<file path="config.mk">
export PLATFORM = ihp-sg13g2
export DESIGN_NAME = four_bit_max_tracker
export DESIGN_NICKNAME = d
export VERILOG_FILES = /design/src/rtl/four_bit_max_tracker.sv
export SDC_FILE = /design/constraint.sdc
export NUM_CORES = 1
export LEC_CHECK = 0
export ABC_CLOCK_PERIOD_IN_PS = 1280
export BUFFER_PORTS_ARGS = -buffer_cell sg13g2_buf_4
export CAP_MARGIN = 5
export CORE_UTILIZATION = 35
export CTS_CLUSTER_DIAMETER = 50
export CTS_CLUSTER_SIZE = 4
export DETAILED_ROUTE_END_ITERATION = 12
export PLACE_DENSITY = 0.56
export SLEW_MARGIN = 15
export SYNTH_ARGS = -nofsm -noshare
export SYNTH_HDL_FRONTEND = slang
export SYNTH_SLANG_ARGS = --single-unit
</file>
<file path="constraint.sdc">
create_clock -name clk -period 1.28 [get_ports clk]
set_input_delay 0.128 -clock clk [delete_from_list [all_inputs] [get_ports clk]]
set_output_delay 0.128 -clock clk [all_outputs]
set_load 0.01 [all_outputs]
</file>
<file path="src/rtl/four_bit_max_tracker.sv">
// Frame statistics stage: tracks max, min, max-occurrence count and sample count
// over a valid/ready sample stream, and presents the result on a held valid/ready output.

module four_bit_comparator (
  input  logic [3:0] i_x,
  input  logic [3:0] i_y,
  output logic       o_gt,
  output logic       o_eq,
  output logic       o_lt
);
  assign o_gt = (i_x > i_y);
  assign o_eq = (i_x == i_y);
  assign o_lt = (i_x < i_y);
endmodule

module four_bit_max_tracker #(
  parameter int CNT_W = 4
) (
  input  logic             clk,
  input  logic             rst,
  input  logic             in_valid,
  input  logic [3:0]       in_data,
  input  logic             in_last,
  output logic             in_ready,
  output logic             out_valid,
  input  logic             out_ready,
  output logic [3:0]       max_out,
  output logic [3:0]       min_out,
  output logic [CNT_W-1:0] max_count,
  output logic [CNT_W-1:0] sample_count,
  output logic [1:0]       dbg_state
);

  // Handshakes: a transfer happens on a rising edge where valid & ready are both 1;
  // in_ready depends only on the state register, so input and output transfers never coincide.

  typedef enum logic [1:0] {
    S_IDLE  = 2'd0,
    S_ACCUM = 2'd1,
    S_HOLD  = 2'd2
  } state_t;

  localparam logic [CNT_W-1:0] CNT_MAX = {CNT_W{1'b1}};
  localparam logic [CNT_W-1:0] CNT_ONE = {{(CNT_W-1){1'b0}}, 1'b1};

  state_t           r_state;
  state_t           w_next_state;
  logic [3:0]       r_max;
  logic [3:0]       r_min;
  logic [CNT_W-1:0] r_max_cnt;
  logic [CNT_W-1:0] r_smp_cnt;
  logic [3:0]       w_max_nx;
  logic [3:0]       w_min_nx;
  logic [CNT_W-1:0] w_max_cnt_nx;
  logic [CNT_W-1:0] w_smp_cnt_nx;

  logic w_accept;
  logic w_a_gt, w_a_eq, w_a_lt;
  logic w_b_gt, w_b_eq, w_b_lt;

  // A: is the new sample above the current max?  B: is the current min above the new sample?
  four_bit_comparator u_cmp_max (
    .i_x (in_data),
    .i_y (r_max),
    .o_gt(w_a_gt),
    .o_eq(w_a_eq),
    .o_lt(w_a_lt)
  );

  four_bit_comparator u_cmp_min (
    .i_x (r_min),
    .i_y (in_data),
    .o_gt(w_b_gt),
    .o_eq(w_b_eq),
    .o_lt(w_b_lt)
  );

  assign in_ready     = (r_state != S_HOLD);
  assign out_valid    = (r_state == S_HOLD);
  assign w_accept     = in_valid & in_ready;
  assign max_out      = r_max;
  assign min_out      = r_min;
  assign max_count    = r_max_cnt;
  assign sample_count = r_smp_cnt;
  assign dbg_state    = r_state;

  always_comb begin
    w_next_state = r_state;
    w_max_nx     = r_max;
    w_min_nx     = r_min;
    w_max_cnt_nx = r_max_cnt;
    w_smp_cnt_nx = r_smp_cnt;
    case (r_state)
      S_IDLE: begin
        if (w_accept) begin
          w_max_nx     = in_data;
          w_min_nx     = in_data;
          w_max_cnt_nx = CNT_ONE;
          w_smp_cnt_nx = CNT_ONE;
          w_next_state = in_last ? S_HOLD : S_ACCUM;
        end
      end
      S_ACCUM: begin
        if (w_accept) begin
          if (w_a_gt) begin
            w_max_nx     = in_data;
            w_max_cnt_nx = CNT_ONE;
          end else if (w_a_eq && (r_max_cnt != CNT_MAX)) begin
            w_max_cnt_nx = r_max_cnt + CNT_ONE;
          end
          if (w_b_gt) begin
            w_min_nx = in_data;
          end
          if (r_smp_cnt != CNT_MAX) begin
            w_smp_cnt_nx = r_smp_cnt + CNT_ONE;
          end
          if (in_last) begin
            w_next_state = S_HOLD;
          end
        end
      end
      S_HOLD: begin
        if (out_ready) begin
          w_next_state = S_IDLE;
        end
      end
      default: w_next_state = S_IDLE;
    endcase
  end

  always_ff @(posedge clk or posedge rst) begin
    if (rst) begin
      r_state   <= S_IDLE;
      r_max     <= 4'd0;
      r_min     <= 4'd0;
      r_max_cnt <= '0;
      r_smp_cnt <= '0;
    end else begin
      r_state   <= w_next_state;
      r_max     <= w_max_nx;
      r_min     <= w_min_nx;
      r_max_cnt <= w_max_cnt_nx;
      r_smp_cnt <= w_smp_cnt_nx;
    end
  end

endmodule

</file>
==> Word level (Yosys, flattened, before mapping) <==
Index checks and enable logic that the tools add are counted.
{ "word_totals": {"output_inout_bits": 20, "inputBits": 9, "wordCells": 53, "ff_bits": 18} }
{ "classes": {"n_lt_le_gt_ge": 2, "muxes": 21, "bitwise_logic": 1, "n_eq_ne": 14, "n_addsub": 2, "n_reduce_logical": 8} }
{ "ops": {"columns": ["op", "count"], "rows": [
  ["$mux W4", 11],
  ["$pmux W4 S2", 4],
  ["$reduce_and A4 Y1", 5],
  ["$mux W2", 5],
  ["$ne A2 B2 Y1 const B", 5],
  ["$add A4 B1 Y4 const B", 2],
  ["$gt A4 B4 Y1", 2],
  ["$ne A4 B4 Y1 const B", 2],
  ["$ne A2 B1 Y1 const B", 3],
  ["$pmux W2 S3", 1],
  ["$eq A4 B4 Y1", 1],
  ["$ne A3 B2 Y1 const B", 1],
  ["$eq A2 B1 Y1 const B", 1],
  ["$eq A2 B2 Y1 const B", 1],
  ["$logic_not A2 Y1", 1],
  ["$reduce_bool A2 Y1", 1],
  ["$and A1 B1 Y1", 1],
  ["$logic_and A1 B1 Y1", 1]
]} }

==> Logic depth before layout (Yosys ltp) <==
Gate-level depths: netlist (run 1).
{ "logic_depth": {"word_depth": 6, "depth_mapped": 6, "depth_no_buf": 5} }

==> By module <==
A second synthesis (run 1) with hierarchy kept.
{ "unflattened": {"hier_cells": 118, "area_unflattened_um2": 1914.1} }
{ "modules_own_cells": {"columns": ["mod", "seq_area_each_um2", "cells_each", "n_inst", "area_per_inst_um2"], "rows": [
  ["four_bit_max_tracker", 881.8, 76, 1, 1496.8],
  ["four_bit_comparator", 0.0, 21, 2, 208.7]
]} }

==> Worst setup path after synthesis (run 1) <==
No wires, ideal clock.
{ "synth_timing": {"path_type": "register to register", "from": "reg r_max[2], in the netlist max_out[2]", "to": "reg r_max[2], in the netlist max_out[2]", "arrival_time_ns": 1.015, "setup_ns": 0.122, "path_stages_with_launch": 7, "setup_slack_ns": 0.143, "path_buffers": 1, "t_required_ns": 1.158, "synth_period_minus_slack_ns": 1.137, "path_cell_list": "dfrbpq_1 xnor2_1 nand4_1 and3_1 a22oi_1 buf_4 mux2_1"} }
{ "synth_via": {"elab_chain_len": 3} }
{ "synth_rtl": {"columns": ["element", "line", "rtl"], "rows": [
  ["from (decl)", "48", "logic [3:0] r_max;"],
  ["from (signal assigned)", "140", "r_max <= w_max_nx;"],
  ["$gt A4 B4 Y1", "11", "assign o_gt = (i_x > i_y);"],
  ["$ne A2 B1 Y1 (no source line)", null, null],
  ["$reduce_and A4 Y1 (no source line)", null, null]
]} }
Every way passes these cells.
A chain may end at the register's enable or synchronous reset.

==> Worst setup path after layout (run 1) <==
{ "layout_timing": {"from": "reg r_max[2], in the netlist max_out[2]", "to": "reg r_max[1], in the netlist max_out[1]"} }
The elaborated chain is that of the path after synthesis.

==> reports/metrics.cfg, run 1 <==
[worst_setup_path]
critPathKind = reg2reg
crit_required_ns = 1.35
critPathLaunchType = register
cp-end-kind = register
arrival_ns = 1.23
critPathMaxFanout = 6

[timing]
final.setup.tns_ns = 0
finalClockSkew_ns = 0.00421
relSlewSlack_pct = 89.8
hold_violations = 0
fmax_ghz = 0.862
drv_slew = 0
worst_pin_slew_ns = 0.256
finalCritPeriodShare_pct = 90.6
setup_ws_ns = 0.120
period_needed_ns = 1.16
rsz0062_at_grt = no
drv_fanout = 0
setup_viol = 0

[floorplan]
dieArea_um2 = 11300
die_w_um = 106
start_util_pct = 36.8
core_um2 = 4830
die_h_um = 106
well_tap_count = 0
fp-row-count = 18
ios = 29

[placed_design]
io_buffers = 28
gp_congestion = 0.491
postPlaceCellArea_um2 = 2200
dp_slack_ns = 0.0809
dp_hpwl_um = 2660

[clock_tree]
cts.path.max_buffers = 2
cts.clk_slew.worst_paths_ns = 0.04
cts_tree = built
root_buffer = buf_4
clk_latency_ns = 0.19
cts_made_buffers = 5
cts_sinks = 18
htree_levels = 2

[power]
ir_worst_vdd_uv = 5480
powerDensity_nw_per_um2 = 809
p_leak_nw = 172

[synth]
synth_top_area_share_pct = 49.5
avgSynthCellArea_um2 = 17.0
ys_ff_latch = 18
synthFlopType = dfrbpq_1
ys_types = 24
netlist_top_cells_area = dfrbpq_1 50%, mux2_1 7.1%, o21ai_1 4.6%
synth.most_common_cell = dfrbpq_1
ys.warnings.count = 1
ys_seq_area_share_pct = 49.5
syn_nets = 114
synthTopCellsByCount = 18 x dfrbpq_1, 9 x inv_1, 9 x o21ai_1
yosysTopAreaCell = dfrbpq_1
syn_area_um2 = 1780
netlist_instances = 105

[detailed_routing]
wl_metal3_um = 1410
firstDrtPassIters = 3
wire_per_inst_um = 23.0
vias = 836
antenna_left = 0
drtIter0Drc = 67
vias_per_cell = 5.81
wl_metal4_um = 41
drt-total-wl_um = 3310
drc = 0
wl_metal2_um = 1850

[cells_and_area]
fin_util_pct = 47.4
design_area_um2 = 2290
fin_nets = 153
area_growth_pct = 28.8
drive_gt1_share_pct = 25.7
diodes = 0
nFillCells = 297

[global_routing]
grt.overflow.total = 0
grt_pass1_vias = 854
grtUsageTotal_pct = 4.54
grt_pass1_wl_um = 5400
antenna_found_initial = 0
grt_max_degree = 9

[job]
maxCapViolations = 0

[outcome]
status = complete, no violations

[worst_hold_path]
hold_class = in2reg

[registers in the layout, indices dropped and copies added, names as in the netlist]
register,count
dbg_state,2
sample_count,4
min_out,4
max_count,4
max_out,4
[final cells by class]
| cell class | instances | area [um^2] | share of cell area, % |
|---|---|---|---|
| flip-flops and latches | 18 | 882 | 38.4 |
| multi-input cells | 76 | 827 | 36.1 |
| repair buffers | 34 | 452 | 19.7 |
| clock buffers | 5 | 72.6 | 3.16 |
| inverters | 9 | 49.0 | 2.14 |
| clock inverters | 2 | 10.9 | 0.475 |
[cells in the final DEF, fill, tap and decap left out]
master    count
buf_4        33
dfrbpq_1     18
inv_1        11
o21ai_1       9
nand2b_1      7
a22oi_1       7
mux2_1        7
nand2_1       6
nor2b_1       5
nor2_1        5
buf_1         5
xnor2_1       4
a21oi_1       4
nand4_1       3
and3_1        3
and2_1        3
a21o_1        3
or2_1         2
nor3_1        1
a221oi_1      1
or3_1         1
nand3_1       1
nand3b_1      1
mux2_2        1
nor3_2        1
or2_2         1
buf_2         1
[repair_timing]
item	4_1_cts	5_1_grt
setup buffers	0	0
setup endpoints to repair	0	2
gates resized for setup	0	1
hold buffers	0	0
[through the flow]
step / std cells / power (mW) / hold WS, ns
3_3_place_gp: 137 / 1.58 / 0.288
6_report: 144 / 1.86 / 0.100
5_1_grt: 144 / 1.96 / 0.104
3_5_place_dp: 137 / 1.60 / 0.299
2_1_floorplan: 105 / 1.33 / 0.209
4_1_cts: 144 / 1.88 / 0.0972
[critical path, cell delays in order (launching register included)]
cell	delay, ns
dfrbpq_1	0.25
xnor2_1	0.12
nand4_1	0.13
and3_1	0.12
a22oi_1	0.10
buf_2	0.15
mux2_1	0.17
[kinds of logic after synthesis]
group | synth area share [%]
buf+inv | 4.38
mux | 8.26
simple gates | 20.7
xor+xnor | 3.26
flops | 49.5
compound gates | 13.9
[power breakdown]
part	switching (mW)	total (mW)	internal, mW
combinational	0.206	0.529	0.323
clock	0.129	0.278	0.148
sequential	0.104	1.05	0.945
[worst paths after layout]
kind / cells after the start / start / end / slack [ns]
setup / recovery: 6 / max_out[2] / max_out[1] / 0.12
hold / removal: 2 / out_ready / dbg_state[1] / 0.10
setup reg to reg: 6 / max_out[2] / max_out[1] / 0.12
hold reg to reg: 2 / sample_count[1] / sample_count[1] / 0.32
max in group asynchronous: 3 / rst / sample_count[3] / 0.77
min in group asynchronous: 2 / rst / max_count[2] / 0.21
[metal layers]
layer   GRT usage, %  vias to the layer above  share of wire [%]
Metal2          12.1                      367                 56
Metal3          6.73                        6                 43
Metal4             0                        0                1.2
Metal5             0                        -                  0
Metal1             -                      463                  -
No activity file was read; power rests on OpenSTA's default activity.
==> inputs of run 2 (changes only) <==
==> constraint.sdc (replaced) <==
create_clock -name clk -period 1.28 [get_ports clk]
set_input_delay 0.128 -clock clk [delete_from_list [all_inputs] [get_ports clk]]
set_output_delay 0.128 -clock clk [all_outputs]
set_load 0.05 [all_outputs]
==> reports/metrics.cfg, run 2 (synthesis results as in run 1) <==
[global_routing]
metal3_usage_pct = 7.65
grtUsageTotal_pct = 4.89
grt_use_metal4_pct = 0
antenna_found_initial = 0
grt.overflow.total = 0
grt_use_metal2_pct = 12.5
grt_max_degree = 9
grt_pass1_wl_um = 5930
busiest_layer = Metal2
grt_pass1_vias = 914

[clock_tree]
root_buffer = buf_4
htree_levels = 2
cts.clk_slew.worst_paths_ns = 0.04
postCtsHoldBufs = 0
cts_made_buffers = 5
cts_sinks = 18
clk_latency_ns = 0.19
cts_tree = built
cts.path.max_buffers = 2

[cells_and_area]
multi_input_area_um2 = 827
layout_commonest_cell = buf_4
nFillCells = 300
stdcell_count = 146
drive_gt1_share_pct = 26.7
diodes = 0
fin_nets = 154
register_area_um2 = 885
area_growth_pct = 29.9
mostFrequentLayoutCells = 33 x buf_4, 16 x dfrbpq_1, 11 x inv_1

[worst_setup_path]
critPathLaunchType = register
crit_required_ns = 1.35
critPathKind = reg2reg
cp_top_family = simple AND/OR/NAND/NOR gates
cpPeakStageDelay_ns = 0.24
cpMaxStageDelayCell = dfrbpq_1
arrival_ns = 1.24
cp-end-kind = register
crit_chain = xnor2_1, nand4_1, and3_1, a22oi_1, buf_2, mux2_1
crit_buf_inv = 1
critPathMaxFanout = 7

[detailed_routing]
drt-total-wl_um = 3580
drtIter0Drc = 69
wire_per_inst_um = 24.5
drc = 0
antenna_left = 0
vias = 882
vias_per_cell = 6.04
firstDrtPassIters = 4

[floorplan]
start_util_pct = 36.8
fp-row-count = 18
ios = 29
dieArea_um2 = 11300
core_um2 = 4830
well_tap_count = 0
die_h_um = 106
die_w_um = 106

[timing]
relSlewSlack_pct = 88.8
fmax_ghz = 0.854
rsz0062_at_grt = no
hold_violations = 0
finalClockSkew_ns = 0.00461
setup_viol = 0
drv_fanout = 0
final.setup.tns_ns = 0
worst_pin_slew_ns = 0.280
period_needed_ns = 1.17
finalCritPeriodShare_pct = 91.5
drv_slew = 0

[power]
ir_worst_vdd_uv = 5300
p_leak_nw = 170
powerDensity_nw_per_um2 = 913

[job]
maxCapViolations = 0

[outcome]
status = complete, no violations

[placed_design]
dp_hpwl_um = 2730
gp_congestion = 0.484
dp.cells = 137
io_buffers = 28

[worst_hold_path]
hold_class = in2reg

[run 2: final timing paths]
path,from,to,slack [ns],cells after the start
setup / recovery,max_out[3],max_out[1],0.11,6
hold / removal,out_ready,dbg_state[1],0.1,2
setup reg to reg,max_out[3],max_out[1],0.11,6
hold reg to reg,sample_count[1],sample_count[1],0.32,2
max in group asynchronous,rst,max_out[1],0.76,3
min in group asynchronous,rst,max_count[3],0.20,2
[run 2: final cells by class]
type                            count  share of cell area (%)
Sequential cell                    18                    38.3
Inverter                            9                    2.12
Timing Repair Buffer               35                    19.9
Clock inverter                      2                   0.471
Multi-Input combinational cell     76                    35.8
Clock buffer                        6                    3.45
[run 2: where the power goes]
| part | internal [mW] | switching, mW |
|---|---|---|
| logic | 0.331 | 0.431 |
| registers | 0.950 | 0.105 |
| clock network | 0.157 | 0.135 |
| total | 1.44 | 0.672 |
[run 2: timing repair]
item                                   CTS  global route
endpoints found under the hold margin    0             0
resized for setup                        0             1
setup buffers                            0             1
setup endpoints to repair                0             6
[run 2: routing by layer]
| metal | routed length (um) | part of all wire, % |
|---|---|---|
| Metal5 | 0 | 0 |
| Metal4 | 70 | 2.0 |
| Metal3 | 1620 | 45 |
| Metal2 | 1890 | 53 |
[run 2: metrics by stage]
step	instance area (um^2)	utilization, %	total power [mW]	worst slack (ns)	hold slack, ns
floorplan	1780	-	1.55	0.00410	0.209
global placement	2210	45.6	1.81	0.129	0.289
detailed placement	2210	45.6	1.83	0.0372	0.289
CTS	2300	47.5	2.12	0.0895	0.0868
global route	2310	47.8	2.22	0.00313	0.0914
finish	2310	47.8	2.11	0.109	0.0957
==> inputs of run 3 (changes only) <==
--- a/config.mk
+++ b/config.mk
@@ -13,6 +13,7 @@
 export CTS_CLUSTER_SIZE = 4
 export DETAILED_ROUTE_END_ITERATION = 12
 export PLACE_DENSITY = 0.56
+export REMOVE_ABC_BUFFERS = 1
 export SLEW_MARGIN = 15
 export SYNTH_ARGS = -nofsm -noshare
 export SYNTH_HDL_FRONTEND = slang
==> reports/metrics.cfg, run 3 (synthesis results as in run 1) <==
[clock_tree]
htree_levels = 2
postCtsHoldBufs = 0
cts.path.max_buffers = 2
post_cts_resized = 0
clk_latency_ns = 0.18
cts_sinks = 18
cts.clk_slew.worst_paths_ns = 0.04
root_buffer = buf_4
post_cts.repair.setup_buffers = 0
cts_made_buffers = 5
cts_tree = built

[timing]
drv_fanout = 0
hold_ws_ns = 0.105
period_needed_ns = 1.18
drv_slew = 0
fmax_ghz = 0.845
worst_pin_slew_ns = 0.230
finalClockSkew_ns = 0.00443
setup_viol = 0
hold_violations = 0
setup_ws_ns = 0.0972
finalCritPeriodShare_pct = 92.4
rsz0062_at_grt = no
relSlewSlack_pct = 90.8

[global_routing]
grt.overflow.total = 0
grt_pass1_vias = 847
antenna_found_initial = 0
grtUsageTotal_pct = 4.61
grt_max_degree = 9
grt_pass1_wl_um = 5530

[cells_and_area]
drive_gt1_share_pct = 26.2
fin_nets = 154
mostFrequentLayoutCells = 33 x buf_4, 17 x dfrbpq_1, 11 x inv_1
diodes = 0
multi_input_area_um2 = 827
layout_commonest_cell = buf_4
area_growth_pct = 29.4
register_area_um2 = 884
nFillCells = 291

[worst_setup_path]
critPathLaunchType = register
crit_required_ns = 1.35
crit_buf_inv = 1
cpMaxStageDelayCell = dfrbpq_1
cp-end-kind = register
r2r_slack_ns = 0.1
crit_chain = xnor2_1, nand4_1, and3_1, a22oi_1, buf_2, mux2_1
arrival_ns = 1.25
critPathMaxFanout = 7
cpPeakStageDelay_ns = 0.22
r2r_cells = 6
r2r_start = max_out[1]
critPathKind = reg2reg
critical_path.reg2reg.endpoint = max_out[1]
cp_top_family = simple AND/OR/NAND/NOR gates

[detailed_routing]
drtIter0Drc = 31
drt-total-wl_um = 3460
firstDrtPassIters = 4
wire_per_inst_um = 23.9
vias_per_cell = 5.62
antenna_left = 0
vias = 815
drc = 0

[power]
p_leak_nw = 172
powerDensity_nw_per_um2 = 905
ir_worst_vdd_uv = 6730

[worst_hold_path]
hp-start = out_ready
min_path_cells = 2
whs_endpoint = dbg_state[1]
hold_class = in2reg

[placed_design]
gp_congestion = 0.476
io_buffers = 28
dp_slack_ns = 0.0797
dp_hpwl_um = 2820

[outcome]
status = complete, no violations

[floorplan]
dieArea_um2 = 11300
die_h_um = 106
start_util_pct = 36.8
well_tap_count = 0
core_um2 = 4830
fp-row-count = 18
die_w_um = 106
ios = 29

[job]
maxCapViolations = 0

==> run 3: changes by cell type in the layout (fill, tap and decap cells not counted) <==
cell	delta
buf_1	-1
dfrbpq_1	+1
dfrbpq_2	-1
==> run 3: routing by layer <==
| metal | vias to the layer above | track usage (%) | wire [um] | part of all wire, % |
|---|---|---|---|---|
| Metal5 | - | 0 | 0 | 0 |
| Metal1 | 459 | - | - | - |
| Metal2 | 350 | 12.7 | 2020 | 58 |
| Metal4 | 0 | 0 | 26 | 0.75 |
| Metal3 | 6 | 6.53 | 1410 | 41 |
==> run 3: cell type report <==
| class | count | share of cell area (%) |
|---|---|---|
| timing repair buffer | 35 | 19.9 |
| sequential | 18 | 38.4 |
| inverter | 9 | 2.13 |
| multi-input combinational | 76 | 35.9 |
| clock inverter | 2 | 0.473 |
| clock buffer | 5 | 3.15 |
==> run 3: how the worst max path moves through the flow <==
| stage | slack [ns] | start | depth (start not counted) | end |
|---|---|---|---|---|
| final | 0.1 | max_out[1] | 6 | max_out[1] |
| after global routing | 0.007 | max_out[1] | 6 | max_out[1] |
| after CTS | 0.08 | max_out[2] | 5 | max_count[2] |
| after detailed placement | 0.08 | in_valid | 6 | max_count[2] |
| after global placement | 0.11 | in_valid | 6 | max_count[3] |
| after floorplan | -0.10 | max_out[2] | 5 | max_out[2] |
==> run 3: power by group <==
group          internal, mW  switching, mW  total, mW
registers             0.948          0.102       1.05
clock network         0.148          0.125      0.273
logic                 0.330          0.430      0.760
==> run 3: stage by stage <==
| stage | area (um^2) | cells | utilization, % | power (mW) | setup TNS, ns |
|---|---|---|---|---|---|
| 2_1_floorplan | 1750 | 103 | - | 1.54 | -0.501 |
| 3_3_place_gp | 2210 | 138 | 45.7 | 1.81 | 0 |
| 3_5_place_dp | 2210 | 138 | 45.7 | 1.82 | 0 |
| 4_1_cts | 2290 | 145 | 47.4 | 2.10 | 0 |
| 5_1_grt | 2300 | 145 | 47.6 | 2.19 | 0 |
| 6_report | 2300 | 145 | 47.6 | 2.08 | 0 |
